`src/rtl/rv_mem_arb_pkg.sv`:
```
// rtl/rv_mem_arb_pkg.sv - shared types and constants for the rv_core memory arbiter
package pkg_rv_arb;

  typedef enum logic {
    ST_RUN    = 1'b0,
    ST_IFETCH = 1'b1
  } arb_state_t;

  // Which core port(s) receive the read word returned in the following cycle
  typedef enum logic [1:0] {
    OWN_NONE = 2'd0,
    OWN_I    = 2'd1,
    OWN_D    = 2'd2,
    OWN_BOTH = 2'd3
  } owner_t;

  // d_adr[31:16] value decoded as core-internal I/O (mtime/mtimecmp)
  localparam logic [15:0] IO_HI_DEFAULT = 16'hffff;

endpackage

```
`src/rtl/rv_arb_rdmux.sv`:
```
// rtl/rv_arb_rdmux.sv - read-return steering and stall-hold registers for i_dr/d_dr
module rv_arb_rdmux
  import pkg_rv_arb::*;
(
  input  logic        clk,
  input  logic        reset,
  input  logic        rdy,
  input  owner_t      owner_nxt,
  input  logic [31:0] m_dr,
  input  logic [31:0] dh_q,
  output logic [31:0] i_dr,
  output logic [31:0] d_dr
);

  owner_t      own_q;
  logic        fresh_q;
  logic [31:0] i_mux;
  logic [31:0] d_mux;
  logic [31:0] i_hold;
  logic [31:0] d_hold;

  // Steer the live memory word (and the parked data word) to the owning port(s)
  always_comb begin
    i_mux = 32'h0;
    d_mux = 32'h0;
    case (own_q)
      OWN_I:    i_mux = m_dr;
      OWN_D:    d_mux = m_dr;
      OWN_BOTH: begin
        i_mux = m_dr;
        d_mux = dh_q;
      end
      default: ;
    endcase
  end

  // Track the owner of the next return and freeze returned words while the core stalls
  always_ff @(posedge clk) begin
    if (reset) begin
      own_q   <= OWN_NONE;
      fresh_q <= 1'b0;
      i_hold  <= 32'h0;
      d_hold  <= 32'h0;
    end else begin
      fresh_q <= rdy;
      if (rdy) own_q <= owner_nxt;
      if (fresh_q) begin
        i_hold <= i_mux;
        d_hold <= d_mux;
      end
    end
  end

  // m_dr is only meaningful right after an rdy cycle; otherwise replay the held copy
  assign i_dr = fresh_q ? i_mux : i_hold;
  assign d_dr = fresh_q ? d_mux : d_hold;

endmodule

```
`src/rtl/rv_mem_arb.sv`:
```
// rtl/rv_mem_arb.sv - fetch/data arbiter onto one single-port memory (option: RV_ARB_PERFCNT_EN)
module rv_mem_arb
  import pkg_rv_arb::*;
#(
  parameter logic [15:0] IO_HI = IO_HI_DEFAULT,
  parameter int          AW    = 32
) (
  input  logic          clk,
  input  logic          reset,
  input  logic [31:0]   i_adr,
  input  logic          i_re,
  output logic [31:0]   i_dr,
  output logic          i_rdy,
  input  logic [31:0]   d_adr,
  input  logic          d_re,
  input  logic [31:0]   d_dw,
  input  logic [3:0]    d_we,
  output logic [31:0]   d_dr,
  output logic          d_rdy,
  output logic [AW-1:0] m_adr,
  output logic          m_re,
  output logic [3:0]    m_we,
  output logic [31:0]   m_dw,
  input  logic [31:0]   m_dr,
  input  logic          m_rdy
`ifdef RV_ARB_PERFCNT_EN
  ,
  output logic [31:0]   stall_cnt
`endif
);

  arb_state_t  state;
  arb_state_t  state_nxt;
  owner_t      owner_nxt;
  logic        rdy;
  logic        dacc;
  logic        conflict;
  logic [AW-1:0] ia_q;
  logic        pend_d;
  logic        d_rd_q;
  logic [31:0] dh_q;

  // I/O-window data accesses never touch memory, so they cannot collide with a fetch
  assign dacc     = (d_re | (|d_we)) & (d_adr[31:16] != IO_HI);
  assign conflict = i_re & dacc;

  // State register
  always_ff @(posedge clk) begin
    if (reset) state <= ST_RUN;
    else       state <= state_nxt;
  end

  // Next state: a conflict moves on to the deferred fetch once memory takes the data access
  always_comb begin
    state_nxt = state;
    case (state)
      ST_RUN:    if (conflict && m_rdy) state_nxt = ST_IFETCH;
      ST_IFETCH: if (m_rdy)             state_nxt = ST_RUN;
      default:   state_nxt = ST_RUN;
    endcase
  end

  // Outputs: memory request, core handshake and the owner of the next read return
  always_comb begin
    m_adr     = '0;
    m_re      = 1'b0;
    m_we      = 4'h0;
    m_dw      = 32'h0;
    rdy       = 1'b0;
    owner_nxt = OWN_NONE;
    if (!reset) begin
      case (state)
        ST_RUN: begin
          if (dacc) begin
            m_adr     = d_adr[AW-1:0];
            m_re      = d_re;
            m_we      = d_we;
            m_dw      = d_dw;
            owner_nxt = d_re ? OWN_D : OWN_NONE;
          end else begin
            m_adr     = i_adr[AW-1:0];
            m_re      = i_re;
            owner_nxt = i_re ? OWN_I : OWN_NONE;
          end
          rdy = conflict ? 1'b0 : m_rdy;
        end
        ST_IFETCH: begin
          m_adr     = ia_q;
          m_re      = 1'b1;
          rdy       = m_rdy;
          owner_nxt = OWN_BOTH;
        end
        default: ;
      endcase
    end
  end

  assign i_rdy = rdy;
  assign d_rdy = rdy;

  // Park the deferred fetch address, then grab the data read word on the first IFETCH cycle
  always_ff @(posedge clk) begin
    if (reset) begin
      ia_q   <= '0;
      pend_d <= 1'b0;
      d_rd_q <= 1'b0;
      dh_q   <= 32'h0;
    end else if (state == ST_RUN) begin
      if (conflict && m_rdy) begin
        ia_q   <= i_adr[AW-1:0];
        pend_d <= 1'b1;
        d_rd_q <= d_re;
      end
    end else if (pend_d) begin
      dh_q   <= d_rd_q ? m_dr : 32'h0;
      pend_d <= 1'b0;
    end
  end

  rv_arb_rdmux u_rdmux (
    .clk       (clk),
    .reset     (reset),
    .rdy       (rdy),
    .owner_nxt (owner_nxt),
    .m_dr      (m_dr),
    .dh_q      (dh_q),
    .i_dr      (i_dr),
    .d_dr      (d_dr)
  );

`ifdef RV_ARB_PERFCNT_EN
  // Count every core stall cycle outside reset, wrapping naturally at 32 bits
  always_ff @(posedge clk) begin
    if (reset)     stall_cnt <= 32'h0;
    else if (!rdy) stall_cnt <= stall_cnt + 32'h1;
  end
`endif

endmodule

```
`config.mk`:
```
export PLATFORM = ihp-sg13g2
export DESIGN_NAME = rv_mem_arb
export DESIGN_NICKNAME = d
export VERILOG_FILES = /design/src/rtl/rv_mem_arb_pkg.sv /design/src/rtl/rv_arb_rdmux.sv /design/src/rtl/rv_mem_arb.sv
export SDC_FILE = /design/constraint.sdc
export NUM_CORES = 1
export LEC_CHECK = 0
export BUFFER_PORTS_ARGS = -buffer_cell sg13g2_buf_2
export CORE_ASPECT_RATIO = 2
export CORE_UTILIZATION = 40
export DETAILED_ROUTE_END_ITERATION = 16
export PLACE_DENSITY = 0.65
export SLEW_MARGIN = 20
export SYNTH_ARGS = -nofsm -noshare
export SYNTH_HDL_FRONTEND = slang
export SYNTH_SLANG_ARGS = --single-unit
```
`constraint.sdc`:
```
create_clock -name clk -period 1.6 [get_ports clk]
set_clock_uncertainty 0.2 [all_clocks]
set_input_delay 0.16 -clock clk [delete_from_list [all_inputs] [get_ports clk]]
set_output_delay 0.16 -clock clk [all_outputs]
set_load 0.005 [all_outputs]
```
Yosys cells after proc, flatten, opt, wreduce, memory -nomap -nowiden:

Index checks and enable logic that the tools add are counted.

* bits of input ports: 137
* register bits after elaboration: 134
* word-level logic and storage cells: 50
* output and inout port bits: 135

* muxes and demuxes: 27
* equal/unequal tests: 4
* reductions and logical operators: 6
* bitwise logic cells: 4

Operator list (number)
* 2-to-1 mux 32 bit: 9
* one-hot mux 32 bit (2 select lines): 2
* inequality test 16 bit, second input constant: 1
* 2-to-1 mux 4 bit: 3
* 2-to-1 mux 1 bit: 7
* one-hot mux 1 bit (2 select lines): 3
* equality test 2 bit, second input constant: 2
* 2-to-1 mux 2 bit: 2
* one-hot mux 2 bit (2 select lines): 1
* AND reduction 2 bit: 2
* OR reduction 2 bit: 2
* OR reduction 4 bit: 1
* bitwise AND 1 bit: 2
* equality test 2 x 1 -> 1 bit, second input constant: 1
* logical AND 1 bit: 1
* NOT 1 bit: 1
* bitwise OR 1 bit: 1

Logic depth before layout (Yosys ltp):

* depth after elaboration: 7
* gate-level depth with buffers: 8
* depth with buffers taken out: 4

Hierarchy:

Synthesis repeated with hierarchy kept, for this count alone.

* cell total of the unflattened synthesis: 911
* area, all modules: 14497.1 um^2

By module, submodules not included
* rv_mem_arb: instances 1, cells each 550, sequential area each 3282.2 um^2, area each 8079.5 um^2
* rv_arb_rdmux: instances 1, cells each 361, sequential area each 3282.2 um^2, area each 6417.5 um^2

Least setup slack after synthesis:

OpenSTA, ideal clock, no wires.

* kind: input-to-reg
* start point: input port d_we[2]
* end point: register d_rd_q
* required time: 1.282 ns
* library setup time: 0.118 ns
* stages: 8
* setup slack: 0.265 ns
* buffers on the path: 4
* arrival: 1.017 ns
* cell sequence: or4_1 > buf_2 > or2_1 > buf_2 > and4_1 > buf_8 > buf_16 > mux2_1

* longest elaborated chain between the ends: 6

RTL lines
* from (decl): RTL line rv_mem_arb.sv:17 `input logic [3:0] d_we,`
* OR reduction 4 bit: RTL line rv_mem_arb.sv:44 `assign dacc = (d_re | (|d_we)) & (d_adr[31:16] != IO_HI);`
* bitwise OR 1 bit: RTL line rv_mem_arb.sv:44
* bitwise AND 1 bit: RTL line rv_mem_arb.sv:44
* bitwise AND 1 bit: RTL line rv_mem_arb.sv:45 `assign conflict = i_re & dacc;`
* logical AND 1 bit: RTL line rv_mem_arb.sv:109 `if (conflict && m_rdy) begin`
* AND reduction 2 bit (no source line)
* to (signal assigned): RTL line rv_mem_arb.sv:112 `d_rd_q <= d_re;`
* to (decl): RTL line rv_mem_arb.sv:40 `logic d_rd_q;`

Every way passes these cells.
A chain may end at the register's enable or synchronous reset.

Worst setup path after layout:

* start point: input port d_adr[21]
* end point: output port m_dw[15]

* longest elaborated chain between the ends: 5

RTL lines
* from (decl): RTL line rv_mem_arb.sv:14 `input logic [31:0] d_adr,`
* inequality test 16 bit: RTL line rv_mem_arb.sv:44
* bitwise AND 1 bit: RTL line rv_mem_arb.sv:44
* 2-to-1 mux 32 bit: RTL line rv_mem_arb.sv:74 `if (dacc) begin`
* 2-to-1 mux 32 bit: RTL line rv_mem_arb.sv:72 `case (state)`
* 2-to-1 mux 32 bit: RTL line rv_mem_arb.sv:71 `if (!reset) begin`
* to (decl): RTL line rv_mem_arb.sv:23 `output logic [31:0] m_dw,`

Every way passes these cells.

==> impl_metrics.json <==
{
  "area_growth_pct": 60.7,
  "cp.buffers_inverters": 6,
  "finalSetupViolCount": 64,
  "worstPathCellList": "buf_2, nand4_1, nor4_2, buf_8, buf_2, nor3_2, buf_2, buf_8, and2_1, buf_2",
  "cp-end-kind": "primary output",
  "fmax_mhz": 582,
  "synthCells": 880,
  "routed_wl_um": 38100,
  "dieArea_um2": 49900,
  "fp.coreArea_um2": 34300,
  "vias": 8119,
  "wire_per_inst_um": 25.3,
  "wl_metal4_um": 1720,
  "nets": 1641,
  "clk_latency_ns": 0.38,
  "grt_overflow": 0,
  "rsz0062_at_grt": "yes",
  "cp_top_family": "simple AND/OR/NAND/NOR gates",
  "worst_slew_pin_slew_ns": 0.358,
  "power.leakage_nw": 954,
  "path_max_fanout": 8,
  "hpwl_um": 27500,
  "r2r_start": "u_rdmux.fresh_q",
  "cts.clk_slew.worst_paths_ns": 0.02,
  "cp-startpoint": "d_adr[21]",
  "drv_fanout": 1,
  "slew_headroom": 0.857,
  "wl_metal2_um": 20800,
  "cts_tree": "done",
  "dp_slack_ns": -0.00424,
  "synth_area_leader_cell": "dfrbpq_1",
  "synth-seq-cells": 134,
  "grt_pass1_wl_um": 55000,
  "antennaDiodeCount": 0,
  "slowest_stage": "nor4_2",
  "hold_viol_final": 0,
  "ant_nets": 0,
  "violations": "max-fanout violations, negative setup slack",
  "dp_cells": 1332,
  "finalSetupTns_ns": -4.03,
  "grt_usage": 0.0964,
  "power_density_nw_per_um2": 442,
  "clock_sinks": 134,
  "htreeDepth": 5,
  "antenna_found_initial": 0,
  "ys_seq_area_frac": 0.472,
  "dr.pass1.iters": 4,
  "tritoncts.num_buffers": 49,
  "ios": 272,
  "tap-cell-count": 0,
  "startpoint_type": "input pin",
  "clk_path_buf_depth": 3,
  "cp_common_cell": "buf_2",
  "finalPower_w": 0.00988,
  "synth-main-ff-cell": "dfrbpq_1",
  "syn_area_um2": 13900,
  "cpPeakStageDelay_ns": 0.25,
  "finalCritPeriodShare": 1.07,
  "grt_pass1_vias": 8018,
  "required_ns": 1.24,
  "yosys-top-cells-area": "dfrbpq_1 47%, nor2b_1 15%, nor4_1 5.2%",
  "yosysWarnings": 1,
  "vdd.ir_drop.worst_v": 0.00501,
  "grt_max_degree": 17,
  "netlist.area_leader.share": 0.472,
  "period_needed_ns": 1.72,
  "critical_path_arrival_ns": 1.36,
  "route.metal3.wl_um": 15600,
  "critical_path_class": "input pin to primary output",
  "io_buffers": 271,
  "holdCritPathClass": "input pin to flop",
  "drt-initial-drc-count": 443,
  "reg2reg_slack_ns": 0.05,
  "row_count": 69,
  "fin_util": 0.652,
  "drv_slew": 0,
  "drive_above_1_share": 0.334,
  "maxCapViolCount": 0,
  "synthMostInstantiatedCell": "nor2b_1",
  "stdcell_count": 1508,
  "die_h_um": 299,
  "timing.final.ws_setup_ns": -0.117,
  "routabilityCongestion": 0.583,
  "drc": 0,
  "start_util": 0.406,
  "root_buffer": "buf_8",
  "die_w_um": 167,
  "run_status": "finished, violations left",
  "hold_start": "reset",
  "fillers": 1632,
  "synth_area_per_cell_um2": 15.8,
  "yosys-top-cells-count": "230 x nor2b_1, 134 x dfrbpq_1, 70 x a21oi_1",
  "vias_per_cell": 5.38,
  "synthDistinctLibCells": 27
}
## power by group
part / switching (W) / total, W / internal, W
clock network: 0.00120 / 0.00417 / 0.00297
logic: 0.000455 / 0.00107 / 0.000611
registers: 0.0000229 / 0.00464 / 0.00462
## layer usage
| layer | part of all wire | track usage | up-vias |
|---|---|---|---|
| Metal1 | - | - | 4202 |
| Metal2 | 0.55 | 0.258 | 3664 |
| Metal3 | 0.41 | 0.140 | 248 |
| Metal4 | 0.045 | 0.00229 | 5 |
| Metal5 | 0.00052 | 0 | - |
## state kept, by name (all words and copies together) (netlist names)
name,cells
ia_q,32
state,1
u_rdmux.d_hold,32
u_rdmux.i_hold,32
d_rd_q,1
dh_q,32
pend_d,1
u_rdmux.own_q,2
u_rdmux.fresh_q,1
## per-stage QoR
stage / instance area, µm² / hold WS [ns]
after global routing: 22400 / 0.0453
after global placement: 17700 / 0.0859
after floorplan: 14900 / 0.0730
after detailed placement: 17700 / 0.0916
final: 22400 / 0.0152
after CTS: 20900 / 0.0179
## repair_timing
action                                  CTS  global route
hold endpoints to repair                130             0
resized for setup                        67           133
pin swaps                                33            55
setup buffers                            15            37
hold buffers                             70             0
endpoints found under the setup margin  131           113
## cells in the final DEF (no fill, tap or decap), drive strengths merged, types with 6 or more instances in the layout
master	instances
nor2b	230
or2	35
inv	40
a21o	31
dlygate4sd3	70
dfrbpq	134
a22oi	31
nor4	67
o21ai	37
nand2b	33
nand4	6
buf	506
and2	37
a21oi	70
tiehi	134
mux2	33
## area by class of cell
class	instances	area [µm²]	share of cell area
multi-input cells	624	7020	0.314
flip-flops and latches	134	6570	0.294
repair buffers	527	6080	0.272
clock buffers	49	1500	0.0673
tie cells	134	973	0.0435
inverters	34	185	0.00828
clock inverters	6	32.7	0.00146
## cell families after synthesis
| group | count (synthesis) | share of synthesized area |
|---|---|---|
| muxes | 33 | 0.0430 |
| other | 1 | 0.000522 |
| AOI/OAI and AO/OA | 170 | 0.123 |
| buffers and inverters | 121 | 0.0759 |
| DFF | 134 | 0.472 |
| and+or+nand+nor | 421 | 0.285 |
## worst register-to-register path, stage delays in order, from the launching register on
cell	delay, ns
dfrbpq_2	0.23
nand2_2	0.11
buf_8	0.11
buf_16	0.08
o21ai_1	0.13
buf_1	0.10
buf_1	0.07
buf_1	0.07
buf_1	0.07
buf_1	0.06
buf_1	0.06
buf_1	0.06
nor2b_1	0.09
## final timing paths
kind	to	cells past startpoint
setup reg to reg	u_rdmux.d_hold[28]	12
hold / removal	d_rd_q	4
setup / recovery	m_dw[15]	10
hold reg to reg	dh_q[31]	2
No activity file was read; power rests on OpenSTA's default activity.
